`config.mk`:
```
export PLATFORM = ihp-sg13g2
export DESIGN_NAME = polynomial_lms_trainer
export DESIGN_NICKNAME = d
export VERILOG_FILES = /design/src/rtl/polynomial_lms_trainer.sv
export SDC_FILE = /design/constraint.sdc
export NUM_CORES = 2
export LEC_CHECK = 0
export ABC_AREA = 1
export BUFFER_PORTS_ARGS = -buffer_cell sg13g2_buf_2
export CAP_MARGIN = 5
export CORE_ASPECT_RATIO = 1.1
export CORE_MARGIN = 20
export CORE_UTILIZATION = 55
export CTS_BUF_LIST = sg13g2_buf_4
export CTS_CLUSTER_SIZE = 7
export DETAILED_ROUTE_END_ITERATION = 8
export GPL_ROUTABILITY_DRIVEN = 0
export GPL_TIMING_DRIVEN = 1
export HOLD_SLACK_MARGIN = 0.03
export MAX_ROUTING_LAYER = Metal4
export PLACE_DENSITY = 0.71
export SLEW_MARGIN = 15
export SYNTH_ARGS = -nofsm -noshare
export SYNTH_HDL_FRONTEND = slang
export SYNTH_SLANG_ARGS = --single-unit
```
`constraint.sdc`:
```
create_clock -name clk -period 27 [get_ports clk]
set_clock_uncertainty 0.1 [all_clocks]
set_input_delay 1.35 -clock clk [delete_from_list [all_inputs] [get_ports clk]]
set_output_delay 1.35 -clock clk [all_outputs]
set_load 0.1 [all_outputs]
```
`src/rtl/polynomial_lms_trainer.sv`:
```
// ---------------------------------------------------------------------------
// polynomial_lms_trainer and the two single-issue IEEE-754 single-precision
// float cores it uses.
//
// floating_point_mult_valid_only / floating_point_add_valid_only
//   din_a, din_b, din_valid -> dout, dout_valid one cycle later.
//   Round-to-nearest-even. Subnormal inputs and results are flushed to zero.
//   NaN and Inf are propagated.
//
// polynomial_lms_trainer
//   For each sample pair (x, y) it computes est = sum taps[k]*x^k and
//   err = y - est. It then updates every tap with taps[k] += mu*err*x^k and
//   streams the updated taps out in index order. The error is sent last.
//   clk, reset    : clock, synchronous active-high reset (clears taps)
//   enable        : 0 abandons any sample in flight; taps are kept
//   din_*         : sample x, target y, step mu; valid/ready handshake
//   tap_wr_*      : updated tap index and value; valid/ready handshake
//   err_*         : error y - est; valid/ready handshake
// ---------------------------------------------------------------------------

module floating_point_mult_valid_only (
    input  logic        clk,
    input  logic        reset,
    input  logic [31:0] din_a,
    input  logic [31:0] din_b,
    input  logic        din_valid,
    output logic [31:0] dout,
    output logic        dout_valid
);
    logic [31:0]       dout_q, dout_d;
    logic              dout_valid_q;
    logic              sign, nan_a, nan_b, inf_a, inf_b;
    logic [47:0]       prod;
    logic [22:0]       mant;
    logic [23:0]       mant_r;
    logic              guard, sticky;
    logic signed [9:0] exp_s;

    always_comb begin
        // NOTE: every signal written here gets a default first, so no path
        // leaves it unassigned and no latch is inferred.
        dout_d = 32'h0;
        prod   = '0;
        mant   = '0;
        mant_r = '0;
        guard  = 1'b0;
        sticky = 1'b0;
        exp_s  = '0;
        sign   = din_a[31] ^ din_b[31];
        nan_a  = (din_a[30:23] == 8'hFF) && (din_a[22:0] != '0);
        nan_b  = (din_b[30:23] == 8'hFF) && (din_b[22:0] != '0);
        inf_a  = (din_a[30:23] == 8'hFF) && (din_a[22:0] == '0);
        inf_b  = (din_b[30:23] == 8'hFF) && (din_b[22:0] == '0);
        if (nan_a || nan_b || (inf_a && din_b[30:23] == 8'h0) || (inf_b && din_a[30:23] == 8'h0)) begin
            dout_d = 32'h7FC0_0000;
        end else if (inf_a || inf_b) begin
            dout_d = {sign, 8'hFF, 23'h0};
        end else if (din_a[30:23] == 8'h0 || din_b[30:23] == 8'h0) begin
            dout_d = {sign, 31'h0};
        end else begin
            prod  = 48'({1'b1, din_a[22:0]}) * 48'({1'b1, din_b[22:0]});
            exp_s = $signed({2'b00, din_a[30:23]}) + $signed({2'b00, din_b[30:23]}) - 10'sd127;
            // Product of two [1,2) mantissas lies in [1,4): renormalise by one.
            if (prod[47]) begin
                mant   = prod[46:24];
                guard  = prod[23];
                sticky = |prod[22:0];
                exp_s  = exp_s + 10'sd1;
            end else begin
                mant   = prod[45:23];
                guard  = prod[22];
                sticky = |prod[21:0];
            end
            mant_r = {1'b0, mant} + {23'h0, guard & (sticky | mant[0])};
            if (mant_r[23]) exp_s = exp_s + 10'sd1;
            if (exp_s >= 10'sd255)   dout_d = {sign, 8'hFF, 23'h0};
            else if (exp_s <= 10'sd0) dout_d = {sign, 31'h0};
            else                      dout_d = {sign, exp_s[7:0], mant_r[22:0]};
        end
    end

    always_ff @(posedge clk) begin
        // NOTE: state is updated with non-blocking assignments so every flop
        // samples pre-edge values regardless of statement order.
        if (reset) begin
            dout_valid_q <= 1'b0;
            dout_q       <= 32'h0;
        end else begin
            dout_valid_q <= din_valid;
            if (din_valid) dout_q <= dout_d;
        end
    end

    assign dout       = dout_q;
    assign dout_valid = dout_valid_q;
endmodule

module floating_point_add_valid_only (
    input  logic        clk,
    input  logic        reset,
    input  logic [31:0] din_a,
    input  logic [31:0] din_b,
    input  logic        din_valid,
    output logic [31:0] dout,
    output logic        dout_valid
);
    logic [31:0]       dout_q, dout_d;
    logic              dout_valid_q;
    logic              nan_a, nan_b, inf_a, inf_b, a_big, s_big, found;
    logic [7:0]        e_big, d;
    logic [49:0]       m_big, m_small, m_shift, sum, norm;
    logic [5:0]        lz;
    logic [22:0]       mant;
    logic [23:0]       mant_r;
    logic              guard, sticky;
    logic signed [9:0] exp_s;

    always_comb begin
        dout_d  = 32'h0;
        a_big   = din_a[30:0] >= din_b[30:0];
        s_big   = a_big ? din_a[31] : din_b[31];
        e_big   = a_big ? din_a[30:23] : din_b[30:23];
        d       = a_big ? din_a[30:23] - din_b[30:23] : din_b[30:23] - din_a[30:23];
        // Mantissas sit at bit 48 with 25 extra low bits for guard/sticky.
        m_big   = a_big ? {2'b01, din_a[22:0], 25'h0} : {2'b01, din_b[22:0], 25'h0};
        m_small = a_big ? {2'b01, din_b[22:0], 25'h0} : {2'b01, din_a[22:0], 25'h0};
        m_shift = '0;
        sum     = '0;
        norm    = '0;
        lz      = '0;
        found   = 1'b0;
        mant    = '0;
        mant_r  = '0;
        guard   = 1'b0;
        sticky  = 1'b0;
        exp_s   = '0;
        nan_a   = (din_a[30:23] == 8'hFF) && (din_a[22:0] != '0);
        nan_b   = (din_b[30:23] == 8'hFF) && (din_b[22:0] != '0);
        inf_a   = (din_a[30:23] == 8'hFF) && (din_a[22:0] == '0);
        inf_b   = (din_b[30:23] == 8'hFF) && (din_b[22:0] == '0);
        if (nan_a || nan_b || (inf_a && inf_b && din_a[31] != din_b[31])) begin
            dout_d = 32'h7FC0_0000;
        end else if (inf_a) begin
            dout_d = din_a;
        end else if (inf_b) begin
            dout_d = din_b;
        end else if (din_a[30:23] == 8'h0 && din_b[30:23] == 8'h0) begin
            dout_d = {din_a[31] & din_b[31], 31'h0};
        end else if (din_a[30:23] == 8'h0) begin
            dout_d = din_b;
        end else if (din_b[30:23] == 8'h0) begin
            dout_d = din_a;
        end else begin
            // Bits shifted out of the smaller operand collapse into a sticky bit.
            if (d > 8'd49) begin
                m_shift = 50'h1;
            end else begin
                m_shift = m_small >> d;
                if ((m_shift << d) != m_small) m_shift[0] = 1'b1;
            end
            sum = (din_a[31] == din_b[31]) ? m_big + m_shift : m_big - m_shift;
            if (sum == '0) begin
                dout_d = 32'h0;
            end else begin
                for (int i = 49; i >= 0; i--) begin
                    if (!found) begin
                        if (sum[i]) found = 1'b1;
                        else        lz    = lz + 6'd1;
                    end
                end
                norm   = sum << lz;
                exp_s  = $signed({2'b00, e_big}) + 10'sd1 - $signed({4'b0000, lz});
                mant   = norm[48:26];
                guard  = norm[25];
                sticky = |norm[24:0];
                mant_r = {1'b0, mant} + {23'h0, guard & (sticky | mant[0])};
                if (mant_r[23]) exp_s = exp_s + 10'sd1;
                if (exp_s >= 10'sd255)   dout_d = {s_big, 8'hFF, 23'h0};
                else if (exp_s <= 10'sd0) dout_d = {s_big, 31'h0};
                else                      dout_d = {s_big, exp_s[7:0], mant_r[22:0]};
            end
        end
    end

    always_ff @(posedge clk) begin
        if (reset) begin
            dout_valid_q <= 1'b0;
            dout_q       <= 32'h0;
        end else begin
            dout_valid_q <= din_valid;
            if (din_valid) dout_q <= dout_d;
        end
    end

    assign dout       = dout_q;
    assign dout_valid = dout_valid_q;
endmodule

module polynomial_lms_trainer #(
    parameter int G_POLY_ORDER = 5
) (
    input  logic        clk,
    input  logic        reset,
    input  logic        enable,
    input  logic [31:0] din_x,
    input  logic [31:0] din_target,
    input  logic [31:0] din_mu,
    input  logic        din_valid,
    output logic        din_ready,
    output logic [7:0]  tap_wr_addr,
    output logic [31:0] tap_wr_data,
    output logic        tap_wr_valid,
    input  logic        tap_wr_ready,
    output logic [31:0] err_out,
    output logic        err_valid,
    input  logic        err_ready
);
    localparam int KW = $clog2(G_POLY_ORDER);
    localparam logic [KW-1:0] K_LAST = KW'(G_POLY_ORDER - 1);
    localparam logic [31:0]   F_ONE  = 32'h3F80_0000;

    localparam logic [3:0] SM_INIT      = 4'd0;
    localparam logic [3:0] SM_GET_INPUT = 4'd1;
    localparam logic [3:0] SM_POW       = 4'd2;
    localparam logic [3:0] SM_PROD      = 4'd3;
    localparam logic [3:0] SM_ACC       = 4'd4;
    localparam logic [3:0] SM_ERR       = 4'd5;
    localparam logic [3:0] SM_DELTA     = 4'd6;
    localparam logic [3:0] SM_UPD       = 4'd7;
    localparam logic [3:0] SM_WRITE     = 4'd8;
    localparam logic [3:0] SM_SEND_ERR  = 4'd9;

    logic [3:0]    state_q, state_d;
    logic          busy_q, busy_d;          // one float op outstanding
    logic          err_phase_q, err_phase_d; // SM_ERR: 0 = subtract, 1 = scale by mu
    logic [KW-1:0] k_q, k_d;
    logic [31:0]   x_q, x_d, y_q, y_d, mu_q, mu_d;
    logic [31:0]   est_q, est_d, prod_q, prod_d, g_q, g_d, delta_q, delta_d;
    logic [31:0]   err_out_q, err_out_d, tap_wr_data_q, tap_wr_data_d;
    logic [7:0]    tap_wr_addr_q, tap_wr_addr_d;
    logic          tap_wr_valid_q, tap_wr_valid_d, err_valid_q, err_valid_d;
    logic          din_ready_q, din_ready_d;
    logic [31:0]   taps_q [G_POLY_ORDER];
    logic [31:0]   taps_d [G_POLY_ORDER];
    logic [31:0]   pows_q [G_POLY_ORDER];
    logic [31:0]   pows_d [G_POLY_ORDER];

    logic [31:0] mul_a, mul_b, mul_dout, add_a, add_b, add_dout;
    logic        mul_din_valid, mul_dout_valid, add_din_valid, add_dout_valid;
    logic        core_reset;

    // Flushing the cores on enable = 0 keeps an abandoned result from being
    // taken as the answer to a later op.
    assign core_reset = reset | ~enable;

    floating_point_mult_valid_only u_mult (
        .clk        (clk),
        .reset      (core_reset),
        .din_a      (mul_a),
        .din_b      (mul_b),
        .din_valid  (mul_din_valid),
        .dout       (mul_dout),
        .dout_valid (mul_dout_valid)
    );

    floating_point_add_valid_only u_add (
        .clk        (clk),
        .reset      (core_reset),
        .din_a      (add_a),
        .din_b      (add_b),
        .din_valid  (add_din_valid),
        .dout       (add_dout),
        .dout_valid (add_dout_valid)
    );

    always_comb begin
        state_d        = state_q;
        busy_d         = busy_q;
        err_phase_d    = err_phase_q;
        k_d            = k_q;
        x_d            = x_q;
        y_d            = y_q;
        mu_d           = mu_q;
        est_d          = est_q;
        prod_d         = prod_q;
        g_d            = g_q;
        delta_d        = delta_q;
        err_out_d      = err_out_q;
        tap_wr_addr_d  = tap_wr_addr_q;
        tap_wr_data_d  = tap_wr_data_q;
        tap_wr_valid_d = tap_wr_valid_q;
        err_valid_d    = err_valid_q;
        din_ready_d    = din_ready_q;
        taps_d         = taps_q;
        pows_d         = pows_q;
        mul_a          = '0;
        mul_b          = '0;
        mul_din_valid  = 1'b0;
        add_a          = '0;
        add_b          = '0;
        add_din_valid  = 1'b0;

        // Each op state issues once (busy low), then waits for the result.
        case (state_q)
            SM_INIT: begin
                din_ready_d = 1'b1;
                state_d     = SM_GET_INPUT;
            end
            SM_GET_INPUT: begin
                if (din_valid && din_ready_q) begin
                    x_d         = din_x;
                    y_d         = din_target;
                    mu_d        = din_mu;
                    din_ready_d = 1'b0;
                    pows_d[0]   = F_ONE;
                    est_d       = taps_q[0];
                    k_d         = KW'(1);
                    state_d     = SM_POW;
                end
            end
            SM_POW: begin
                mul_a         = pows_q[k_q - KW'(1)];
                mul_b         = x_q;
                mul_din_valid = ~busy_q;
                busy_d        = 1'b1;
                if (busy_q && mul_dout_valid) begin
                    busy_d      = 1'b0;
                    pows_d[k_q] = mul_dout;
                    state_d     = SM_PROD;
                end
            end
            SM_PROD: begin
                mul_a         = pows_q[k_q];
                mul_b         = taps_q[k_q];
                mul_din_valid = ~busy_q;
                busy_d        = 1'b1;
                if (busy_q && mul_dout_valid) begin
                    busy_d  = 1'b0;
                    prod_d  = mul_dout;
                    state_d = SM_ACC;
                end
            end
            SM_ACC: begin
                add_a         = est_q;
                add_b         = prod_q;
                add_din_valid = ~busy_q;
                busy_d        = 1'b1;
                if (busy_q && add_dout_valid) begin
                    busy_d = 1'b0;
                    est_d  = add_dout;
                    if (k_q == K_LAST) begin
                        err_phase_d = 1'b0;
                        state_d     = SM_ERR;
                    end else begin
                        k_d     = k_q + KW'(1);
                        state_d = SM_POW;
                    end
                end
            end
            SM_ERR: begin
                busy_d = 1'b1;
                if (!err_phase_q) begin
                    add_a         = y_q;
                    add_b         = {~est_q[31], est_q[30:0]};
                    add_din_valid = ~busy_q;
                    if (busy_q && add_dout_valid) begin
                        busy_d      = 1'b0;
                        err_out_d   = add_dout;
                        err_phase_d = 1'b1;
                    end
                end else begin
                    mul_a         = mu_q;
                    mul_b         = err_out_q;
                    mul_din_valid = ~busy_q;
                    if (busy_q && mul_dout_valid) begin
                        busy_d      = 1'b0;
                        g_d         = mul_dout;
                        err_phase_d = 1'b0;
                        k_d         = '0;
                        state_d     = SM_DELTA;
                    end
                end
            end
            SM_DELTA: begin
                mul_a         = g_q;
                mul_b         = pows_q[k_q];
                mul_din_valid = ~busy_q;
                busy_d        = 1'b1;
                if (busy_q && mul_dout_valid) begin
                    busy_d  = 1'b0;
                    delta_d = mul_dout;
                    state_d = SM_UPD;
                end
            end
            SM_UPD: begin
                add_a         = taps_q[k_q];
                add_b         = delta_q;
                add_din_valid = ~busy_q;
                busy_d        = 1'b1;
                if (busy_q && add_dout_valid) begin
                    busy_d         = 1'b0;
                    taps_d[k_q]    = add_dout;
                    tap_wr_addr_d  = 8'(k_q);
                    tap_wr_data_d  = add_dout;
                    tap_wr_valid_d = 1'b1;
                    state_d        = SM_WRITE;
                end
            end
            SM_WRITE: begin
                if (tap_wr_ready) begin
                    tap_wr_valid_d = 1'b0;
                    if (k_q == K_LAST) begin
                        err_valid_d = 1'b1;
                        state_d     = SM_SEND_ERR;
                    end else begin
                        k_d     = k_q + KW'(1);
                        state_d = SM_DELTA;
                    end
                end
            end
            SM_SEND_ERR: begin
                if (err_ready) begin
                    err_valid_d = 1'b0;
                    din_ready_d = 1'b1;
                    state_d     = SM_GET_INPUT;
                end
            end
            default: state_d = SM_INIT;
        endcase
    end

    // Control and datapath registers: enable = 0 behaves like reset here.
    always_ff @(posedge clk) begin
        if (reset || !enable) begin
            state_q        <= SM_INIT;
            busy_q         <= 1'b0;
            err_phase_q    <= 1'b0;
            k_q            <= '0;
            x_q            <= '0;
            y_q            <= '0;
            mu_q           <= '0;
            est_q          <= '0;
            prod_q         <= '0;
            g_q            <= '0;
            delta_q        <= '0;
            err_out_q      <= '0;
            tap_wr_addr_q  <= '0;
            tap_wr_data_q  <= '0;
            tap_wr_valid_q <= 1'b0;
            err_valid_q    <= 1'b0;
            din_ready_q    <= 1'b0;
        end else begin
            state_q        <= state_d;
            busy_q         <= busy_d;
            err_phase_q    <= err_phase_d;
            k_q            <= k_d;
            x_q            <= x_d;
            y_q            <= y_d;
            mu_q           <= mu_d;
            est_q          <= est_d;
            prod_q         <= prod_d;
            g_q            <= g_d;
            delta_q        <= delta_d;
            err_out_q      <= err_out_d;
            tap_wr_addr_q  <= tap_wr_addr_d;
            tap_wr_data_q  <= tap_wr_data_d;
            tap_wr_valid_q <= tap_wr_valid_d;
            err_valid_q    <= err_valid_d;
            din_ready_q    <= din_ready_d;
        end
    end

    // Tap storage survives enable = 0; only reset clears it.
    always_ff @(posedge clk) begin
        if (reset) begin
            // NOTE: the tap arrays are reset explicitly because training
            // must restart from all-zero coefficients, so they stay in flops.
            for (int i = 0; i < G_POLY_ORDER; i++) begin
                taps_q[i] <= '0;
                pows_q[i] <= '0;
            end
        end else if (enable) begin
            taps_q <= taps_d;
            pows_q <= pows_d;
        end
    end

    assign din_ready    = din_ready_q;
    assign tap_wr_addr  = tap_wr_addr_q;
    assign tap_wr_data  = tap_wr_data_q;
    assign tap_wr_valid = tap_wr_valid_q;
    assign err_out      = err_out_q;
    assign err_valid    = err_valid_q;
endmodule

```
`ihp-sg13g2_excerpts/config.mk`:
```
# From ihp-sg13g2/config.mk (excerpt)
# The design's config.mk overrides what is set with ?=.
export DONT_USE_CELLS += \
sg13g2_lgcp_1 \
sg13g2_sighold \
sg13g2_slgcp_1 \
sg13g2_dfrbp_2
export MIN_ROUTING_LAYER    ?= Metal2
export MAX_ROUTING_LAYER    ?= Metal5
```
`ihp-sg13g2_excerpts/tech.lef`:
```
# From ihp-sg13g2/lef/sg13g2_tech.lef (excerpt)
LAYER Metal1
  TYPE ROUTING ;
  DIRECTION HORIZONTAL ;
  PITCH 0.42 ;
  WIDTH 0.16 ;
END Metal1
LAYER Metal2
  TYPE ROUTING ;
  DIRECTION VERTICAL ;
  PITCH 0.48 ;
  WIDTH 0.20 ;
END Metal2
LAYER Metal3
  TYPE ROUTING ;
  DIRECTION HORIZONTAL ;
  PITCH 0.42 ;
  WIDTH 0.20 ;
END Metal3
LAYER Metal4
  TYPE ROUTING ;
  DIRECTION VERTICAL ;
  PITCH 0.48 ;
  WIDTH 0.20 ;
END Metal4
LAYER Metal5
  TYPE ROUTING ;
  DIRECTION HORIZONTAL ;
  PITCH 0.42 ;
  WIDTH 0.20 ;
END Metal5
# From ihp-sg13g2/lef/sg13g2_stdcell.lef (excerpt)
SITE CoreSite
  CLASS CORE ;
  SIZE 0.48 BY 3.78 ;
END CoreSite
```
`ihp-sg13g2_excerpts/setRC.tcl`:
```
# From ihp-sg13g2/setRC.tcl (excerpt)
# Resistance in kohm and capacitance in pF, per um of wire. Final timing uses extracted values instead.
set_layer_rc -layer Metal2 -resistance 2.53519E-03 -capacitance 1.69121E-04
set_layer_rc -layer Metal3 -resistance 1.54329E-03 -capacitance 1.82832E-04
set_layer_rc -layer Metal4 -resistance 6.31424E-04 -capacitance 1.66454E-04
set_layer_rc -layer Metal5 -resistance 6.84051E-04 -capacitance 8.57431E-05
set_wire_rc -signal -resistance 2.07259E-03 -capacitance 1.73072E-04
set_wire_rc -clock -resistance 2.48603E-03 -capacitance 1.44812E-04
```
`ihp-sg13g2_excerpts/cells.lib`:
```
/* Excerpt of the cell library that the flow read, with its values unchanged. Cells: for some kinds
   of gate, the type with the most total area after synthesis. Some cells of the worst setup path
   after layout are included. Delay tables are given for some arcs of that path, cut to the rows and
   columns near its slews and loads. The other tables are samples, cut to their first index points.
   Everything else is left out. */
/* ihp-sg13g2/lib/sg13g2_stdcell_typ_1p20V_25C.lib */
library (sg13g2_stdcell_typ_1p20V_25C) {
  delay_model : table_lookup;
  capacitive_load_unit (1,pf);
  leakage_power_unit : "1pW";
  time_unit : "1ns";
  voltage_unit : "1V";
  nom_temperature : 25;
  nom_voltage : 1.2;
  operating_conditions (sg13g2_stdcell_typ_1p20V_25C) {
    process : 1;
    temperature : 25;
    voltage : 1.2;
  }
  power_lut_template (POWER_7x7ds1) {
    variable_1 : input_transition_time;
    variable_2 : total_output_net_capacitance;
  }
  lu_table_template (TIMING_DELAY_7x7ds1) {
    variable_1 : input_net_transition;
    variable_2 : total_output_net_capacitance;
  }
  power_lut_template (passive_POWER_7x1ds1) {
    variable_1 : input_transition_time;
  }
  cell (sg13g2_a21oi_1) {
    area : 9.072;
    cell_leakage_power : 114.477;
    pin (Y) {
      direction : "output";
      function : "!((A1*A2)+B1)";
      max_capacitance : 0.3;
    }
    pin (A1) {
      direction : "input";
      capacitance : 0.00301392;
      rise_capacitance : 0.00298592;
      fall_capacitance : 0.00304192;
    }
    pin (A2) {
      direction : "input";
      capacitance : 0.00304949;
      rise_capacitance : 0.00309582;
      fall_capacitance : 0.00300316;
    }
    pin (B1) {
      direction : "input";
      capacitance : 0.00287829;
      rise_capacitance : 0.0029488;
      fall_capacitance : 0.00280779;
    }
  }
  cell (sg13g2_a21oi_2) {
    area : 14.5152;
    pin (Y) {
      direction : "output";
      function : "!((A1*A2)+B1)";
      max_capacitance : 0.6;
      timing () {
        related_pin : "A1";
        timing_sense : negative_unate;
        timing_type : combinational;
        cell_rise (TIMING_DELAY_7x7ds1) {
          index_1 ("0.0186, 0.0966");
          index_2 ("0.001, 0.0468");
          values ( \
            "0.0426892, 0.17852", \
            "0.0672979, 0.210893" \
          );
        }
      }
    }
    pin (A1) {
      direction : "input";
      capacitance : 0.00581304;
      rise_capacitance : 0.00575811;
      fall_capacitance : 0.00586796;
    }
    pin (A2) {
      direction : "input";
      capacitance : 0.00608028;
      rise_capacitance : 0.00617136;
      fall_capacitance : 0.0059892;
    }
    pin (B1) {
      direction : "input";
      capacitance : 0.00564011;
      rise_capacitance : 0.00578165;
      fall_capacitance : 0.00549856;
    }
  }
  cell (sg13g2_dfrbpq_1) {
    area : 48.9888;
    cell_leakage_power : 510.516;
    pin (Q) {
      direction : "output";
      function : "IQ";
      max_capacitance : 0.3;
    }
    pin (CLK) {
      direction : "input";
      capacitance : 0.00276968;
      rise_capacitance : 0.00296935;
      fall_capacitance : 0.00253673;
      internal_power () {
        rise_power (passive_POWER_7x1ds1) {
          index_1 ("0.0186, 0.0966");
          values ( \
            "0.0110468, 0.0106605" \
          );
        }
      }
    }
    pin (D) {
      direction : "input";
      capacitance : 0.00141962;
      rise_capacitance : 0.00140953;
      fall_capacitance : 0.00142972;
    }
    pin (RESET_B) {
      direction : "input";
      capacitance : 0.00508666;
      rise_capacitance : 0.00509659;
      fall_capacitance : 0.00507838;
    }
    ff (IQ,IQN) {
      clear : "RESET_B'";
      clocked_on : "CLK";
      next_state : "D";
    }
  }
  cell (sg13g2_nand2_1) {
    area : 7.2576;
    cell_leakage_power : 81.2456;
    pin (Y) {
      direction : "output";
      function : "!(A*B)";
      max_capacitance : 0.3;
      internal_power () {
        related_pin : "B";
        rise_power (POWER_7x7ds1) {
          index_1 ("0.0186, 0.0966, 0.174");
          index_2 ("0.001, 0.0234");
          values ( \
            "0.00191815, 0.00206323", \
            "0.00176814, 0.00192937", \
            "0.00188254, 0.00186873" \
          );
        }
      }
    }
    pin (A) {
      direction : "input";
      capacitance : 0.00288593;
      rise_capacitance : 0.00292764;
      fall_capacitance : 0.00284422;
    }
    pin (B) {
      direction : "input";
      capacitance : 0.00297812;
      rise_capacitance : 0.00309603;
      fall_capacitance : 0.0028602;
    }
  }
  cell (sg13g2_nand4_1) {
    area : 10.8864;
    pin (Y) {
      direction : "output";
      function : "!(A*B*C*D)";
      max_capacitance : 0.3;
      timing () {
        related_pin : "A";
        timing_sense : negative_unate;
        timing_type : combinational;
        cell_fall (TIMING_DELAY_7x7ds1) {
          index_1 ("0.0966, 0.174");
          index_2 ("0.0234, 0.039");
          values ( \
            "0.269501, 0.392465", \
            "0.302745, 0.426483" \
          );
        }
      }
    }
    pin (A) {
      direction : "input";
      capacitance : 0.00287103;
      rise_capacitance : 0.00290247;
      fall_capacitance : 0.00283958;
    }
    pin (B) {
      direction : "input";
      capacitance : 0.00301034;
      rise_capacitance : 0.00310698;
      fall_capacitance : 0.00291369;
    }
    pin (C) {
      direction : "input";
      capacitance : 0.00302907;
      rise_capacitance : 0.00313842;
      fall_capacitance : 0.00291972;
    }
    pin (D) {
      direction : "input";
      capacitance : 0.00299934;
      rise_capacitance : 0.00312127;
      fall_capacitance : 0.00287742;
    }
  }
  cell (sg13g2_nor2b_2) {
    area : 12.7008;
    pin (Y) {
      direction : "output";
      function : "!(A+!B_N)";
      max_capacitance : 0.6;
      timing () {
        related_pin : "B_N";
        timing_sense : positive_unate;
        timing_type : combinational;
        cell_fall (TIMING_DELAY_7x7ds1) {
          index_1 ("0.0186, 0.0966");
          index_2 ("0.001, 0.0468, 0.078");
          values ( \
            "0.0700496, 0.129777, 0.165906", \
            "0.10684, 0.167617, 0.203814" \
          );
        }
      }
    }
    pin (A) {
      direction : "input";
      capacitance : 0.00567165;
      rise_capacitance : 0.00582798;
      fall_capacitance : 0.00551533;
    }
    pin (B_N) {
      direction : "input";
      capacitance : 0.00268047;
      rise_capacitance : 0.00272502;
      fall_capacitance : 0.00263592;
    }
  }
  cell (sg13g2_o21ai_1) {
    area : 9.072;
    pin (Y) {
      direction : "output";
      function : "!((A1+A2)*B1)";
      max_capacitance : 0.3;
      timing () {
        related_pin : "A2";
        timing_sense : negative_unate;
        timing_type : combinational;
        cell_rise (TIMING_DELAY_7x7ds1) {
          index_1 ("0.0966, 0.174");
          index_2 ("0.001, 0.0234, 0.039");
          values ( \
            "0.0878974, 0.251992, 0.359716", \
            "0.108542, 0.286795, 0.394957" \
          );
        }
      }
    }
    pin (A1) {
      direction : "input";
      capacitance : 0.00337155;
      rise_capacitance : 0.00346418;
      fall_capacitance : 0.00327892;
    }
    pin (A2) {
      direction : "input";
      capacitance : 0.0033406;
      rise_capacitance : 0.00352754;
      fall_capacitance : 0.00315366;
    }
    pin (B1) {
      direction : "input";
      capacitance : 0.00320963;
      rise_capacitance : 0.00329962;
      fall_capacitance : 0.00311964;
    }
  }
  cell (sg13g2_xor2_1) {
    area : 14.5152;
    cell_leakage_power : 184.817;
    pin (X) {
      direction : "output";
      function : "(A^B)";
      max_capacitance : 0.3;
    }
    pin (A) {
      direction : "input";
      capacitance : 0.00574527;
      rise_capacitance : 0.00581365;
      fall_capacitance : 0.00567688;
    }
    pin (B) {
      direction : "input";
      capacitance : 0.00513561;
      rise_capacitance : 0.00521677;
      fall_capacitance : 0.00505445;
    }
  }
}
```
**The excerpt's cells in the synthesized netlist**

Cells by type:

| cell type | count | area of all instances (sq um) |
|---|---|---|
| dfrbpq_1 | 689 | 33,753.3 |
| nand2_1 | 1,488 | 10,799.3 |
| a21oi_1 | 1,138 | 10,323.9 |
| xor2_1 | 650 | 9,434.9 |
| o21ai_1 | 951 | 8,627.5 |
| nand4_1 | 83 | 903.6 |
| a21oi_2 | 46 | 667.7 |
| nor2b_2 | 15 | 190.5 |
| types not in the excerpt (37) | 5,652 | 55,608.9 |
| all cells | 10,712 | 130,309.5 |

**Worst setup path after layout, arc by arc**

Loads are pin plus wire capacitance. Wire resistance can move a delay away from a plain table lookup.

- Path kind: register to register
- Launch clock arrival: 0.6230 ns

Arc by arc:

| cell type | arc | edges | input wire delay (ns) | input slew (ns) | fanout | load (pF) | cell delay (ns) |
|---|---|---|---|---|---|---|---|
| dfrbpq_1 | CLK->Q | rise->rise | 0.0000 | 0.0524 | 3 | 0.0166 | 0.2181 |
| buf_1 | A->X | rise->rise | 0.0000 | 0.0753 | 7 | 0.0743 | 0.2810 |
| inv_8 | A->Y | rise->fall | 0.0008 | 0.3057 | 7 | 0.0473 | 0.0832 |
| nor2b_2 | B_N->Y | fall->fall | 0.0006 | 0.0634 | 5 | 0.0210 | 0.1174 |
| buf_1 | A->X | fall->fall | 0.0003 | 0.0687 | 7 | 0.0401 | 0.1668 |
| buf_1 | A->X | fall->fall | 0.0007 | 0.1290 | 7 | 0.0428 | 0.1936 |
| buf_1 | A->X | fall->fall | 0.0015 | 0.1380 | 8 | 0.0535 | 0.2197 |
| a22oi_1 | A1->Y | fall->rise | 0.0010 | 0.1704 | 1 | 0.0075 | 0.1408 |
| nand4_1 | A->Y | rise->fall | 0.0001 | 0.1102 | 2 | 0.0280 | 0.3110 |
| nand2_2 | A->Y | fall->rise | 0.0008 | 0.3285 | 1 | 0.0063 | 0.0768 |
| nand2_2 | A->Y | rise->fall | 0.0000 | 0.0703 | 6 | 0.0471 | 0.1553 |
| nand2_2 | A->Y | fall->rise | 0.0021 | 0.1514 | 4 | 0.0197 | 0.0893 |
| [... 117 more ...] | - | - | - | - | - | - | - |
| nand3_1 | A->Y | rise->fall | 0.0002 | 0.1656 | 2 | 0.0105 | 0.1537 |
| nor2_2 | B->Y | fall->rise | 0.0001 | 0.1315 | 3 | 0.0139 | 0.1080 |
| nand3_1 | A->Y | rise->fall | 0.0001 | 0.0897 | 3 | 0.0112 | 0.1337 |
| nand3_1 | B->Y | fall->rise | 0.0001 | 0.1270 | 1 | 0.0063 | 0.0835 |
| nand2_2 | A->Y | rise->fall | 0.0000 | 0.0610 | 2 | 0.0195 | 0.0842 |
| inv_4 | A->Y | fall->rise | 0.0003 | 0.0734 | 2 | 0.0138 | 0.0388 |
| nand2_2 | B->Y | rise->fall | 0.0001 | 0.0304 | 5 | 0.0328 | 0.1072 |
| buf_1 | A->X | fall->fall | 0.0011 | 0.1134 | 5 | 0.0319 | 0.1654 |
| buf_1 | A->X | fall->fall | 0.0009 | 0.1050 | 8 | 0.0444 | 0.1909 |
| o21ai_1 | A2->Y | fall->rise | 0.0012 | 0.1425 | 1 | 0.0092 | 0.1628 |
| nand2_2 | A->Y | rise->fall | 0.0001 | 0.1572 | 1 | 0.0079 | 0.0790 |
| a21oi_2 | A1->Y | fall->rise | 0.0001 | 0.0572 | 1 | 0.0020 | 0.0580 |

- Arrival time: 18.1218 ns
- Required time: 27.3700 ns
- Path slack: 9.2483 ns

==> reports/metrics.csv <==
stage,metric,value,unit
run_status,status,finished with violations,
run_status,violations,fanout limit,
drt,wirelength,353300,um
clock_tree,cts.sinks,689,
global_routing,grt_pass1_wl,518300,um
clock_tree,cts_tree,done,
place,pre_cts_slack,9.759,ns
worst_setup_path,crit_arrival,18.12,ns
worst_setup_path,rr_worst_depth,140,
clock_tree,cts_made_buffers,165,
worst_setup_path,crit_path_max_fanout,8,
layout,area_delta_synth_final,2.158,%
power,p_per_area,22.88,nW/um^2
worst_setup_path,critical-path-max-stage-delay,0.31,ns
timing,maxSlewHeadroom,45.86,%
hold_path,min_path_type,reg2reg,
drt,drt-initial-drc-count,6376,
die,coreArea,234900,sq um
die,initial_utilization,55.49,%
hold_path,hold_depth,2,
flow_run,maxCapViolCount,0,
timing,fmax,56.33,MHz
clock_tree,cts_hold_buf,0,
timing,worstMarginPinSlew,1.358,ns
die,die-height,550.5,um
power,fin_total_pwr,3.046,mW
die,die_w,504.1,um
worst_setup_path,critPathKind,reg2reg,
timing,setup_ws,9.248,ns
die,n_tap_cell,0,
drt,post_drt_wl_per_cell,30.10,um
power,p_leak,6742,nW
drt,vias,75710,
worst_setup_path,cp.required,27.37,ns
worst_setup_path,cp_common_cell,nand2_2,
die,ios,177,
clock_tree,cts_setup_buffers,0,
global_routing,track_usage,21.87,%
drt,avgViaCountPerCell,6.450,
timing,finalCritPeriodShare,65.75,%
place,io_buffers,171,
timing,setup_viol,0,
logic_synthesis,ys_ff_latch,689,
worst_setup_path,worst_path_max_delay_cell,nand4_1,
worst_setup_path,setup.worst_path.end_class,flop,
clock_tree,clk_latency,0.63,ns
die,die_area,277500,sq um
timing,rsz0062_at_grt,false,
timing,setup_tns,0,ns
logic_synthesis,synth.distinct_cells,45,
layout,mostFrequentLayoutCells,"1488 x nand2_1, 1154 x inv_1, 1138 x a21oi_1",
drt,ant_nets,0,
logic_synthesis,ys_warn_count,1,
global_routing,antenna_found_initial,1,
timing,period_needed,17.75,ns
power,ir_drop,2903,uV
place,post_dp_cell_area,130200,sq um
logic_synthesis,synth_area,130300,sq um
logic_synthesis,netlist_instances,10710,
global_routing,first_global_vias,70560,
logic_synthesis,syn_avg_cell_area,12.17,sq um
layout,drive_above_1_share,7.549,%
clock_tree,cts_root_buffer,buf_4,
clock_tree,cts.clk_slew.worst_paths,0.05,ns
layout,nets,11770,
drt,firstDrtPassIters,5,
timing,drv_fanout,1,
worst_setup_path,startpoint_type,flop,
logic_synthesis,seq_area_frac_synth,25.90,%
layout,fin_area,133100,sq um
timing,hold_viol_final,0,
layout,layout_commonest_cell,nand2_1,
clock_tree,clock_path_buffers,4,
drt,drc,0,
clock_tree,post_cts_resized,0,
timing,whs,0.1924,ns
place,hpwl,297700,um
logic_synthesis,synth_flop_cell,dfrbpq_1,
clock_tree,cts_htree_levels,5,
global_routing,grt_max_degree,17,
die,rows,134,
global_routing,grt_overflow,0,
timing,finalMaxSlewViolations,0,
cell type report:
class / count / area (sq um)
inverters: 1188 / 6838
clock inverters: 58 / 353.8
clock buffers: 177 / 2569
diodes: 1 / 5.443
fillers: 14070 / 101700
repair buffers: 971 / 7357
multi-input cells: 7960 / 77220
flip-flops and latches: 689 / 33750
tie cells: 694 / 5037
cells in the mapped netlist (156+ instances only):
cell type,n,share of area [%]
buf_1,558,3.1
nor2b_1,186,1.3
inv_1,1107,4.6
nand3_1,622,4.3
o21ai_1,951,6.6
xnor2_1,519,5.8
nand2_1,1488,8.3
dfrbpq_1,689,26
nand2_2,297,2.5
and2_1,156,1.1
a21oi_1,1138,7.9
xor2_1,650,7.2
a22oi_1,258,2.1
nor2_1,948,5.3
through the flow:
| step | util [%] | cells |
|---|---|---|
| 3_3_place_gp | 55.44 | 11500 |
| 3_5_place_dp | 55.44 | 11500 |
| 5_1_grt | 56.68 | 11740 |
| 2_1_floorplan | - | 11400 |
| 6_report | 56.68 | 11740 |
| 4_1_cts | 56.68 | 11740 |
metal layers:
metal | track usage [%] | vias to the layer above | routed length [um]
Metal5 | - | - | 0
Metal4 | 3.174 | 0 | 43280
Metal1 | - | 36360 | -
Metal2 | 38.46 | 34850 | 163700
Metal3 | 23.55 | 4492 | 146300
state kept, by name (all words and copies together), names as in the netlist:
name	flops
pows_q	160
taps_q	160
delta_q	32
err_out	32
est_q	32
g_q	32
mu_q	32
prod_q	32
tap_wr_data	32
u_add.dout	32
u_mult.dout	32
x_q	32
y_q	32
state_q	4
k_q	3
tap_wr_addr	3
busy_q	1
din_ready	1
err_phase_q	1
err_valid	1
tap_wr_valid	1
u_add.dout_valid	1
u_mult.dout_valid	1
kinds of logic (layout without fill, tap and decap cells):
| kind of cell | count (synthesis) | count (layout) | share of synthesized area [%] |
|---|---|---|---|
| and+or+nand+nor | 4158 | 4158 | 26.49 |
| AOI/OAI and AO/OA | 2620 | 2620 | 19.55 |
| xor gates and xnor gates | 1169 | 1169 | 13.02 |
| muxes | 13 | 13 | 0.1824 |
| other | 2 | 695 | 0.01114 |
| buffers and inverters | 2061 | 2394 | 14.84 |
| DFF | 689 | 689 | 25.90 |
critical path, delay by kind of cell, from the launching register on:
family          cells  cell delay [ns]
buf+inv            24             3.91
compound gates     10             1.54
simple gates      104            11.39
flops               1             0.22
xor+xnor            2             0.36
worst paths after layout:
| path | endpoint | startpoint | slack [ns] |
|---|---|---|---|
| hold / removal | taps_q[12] | taps_q[12] | 0.19 |
| setup / recovery | u_add.dout[5] | k_q[2] | 9.25 |
| setup reg to reg | u_add.dout[5] | k_q[2] | 9.25 |
| hold reg to reg | taps_q[12] | taps_q[12] | 0.19 |
power breakdown:
group / switching (mW) / internal, mW
clock: 0.274 / 0.249
sequential: 0.0205 / 1.41
combinational: 0.778 / 0.313
Power figures use the tool's default switching activity.
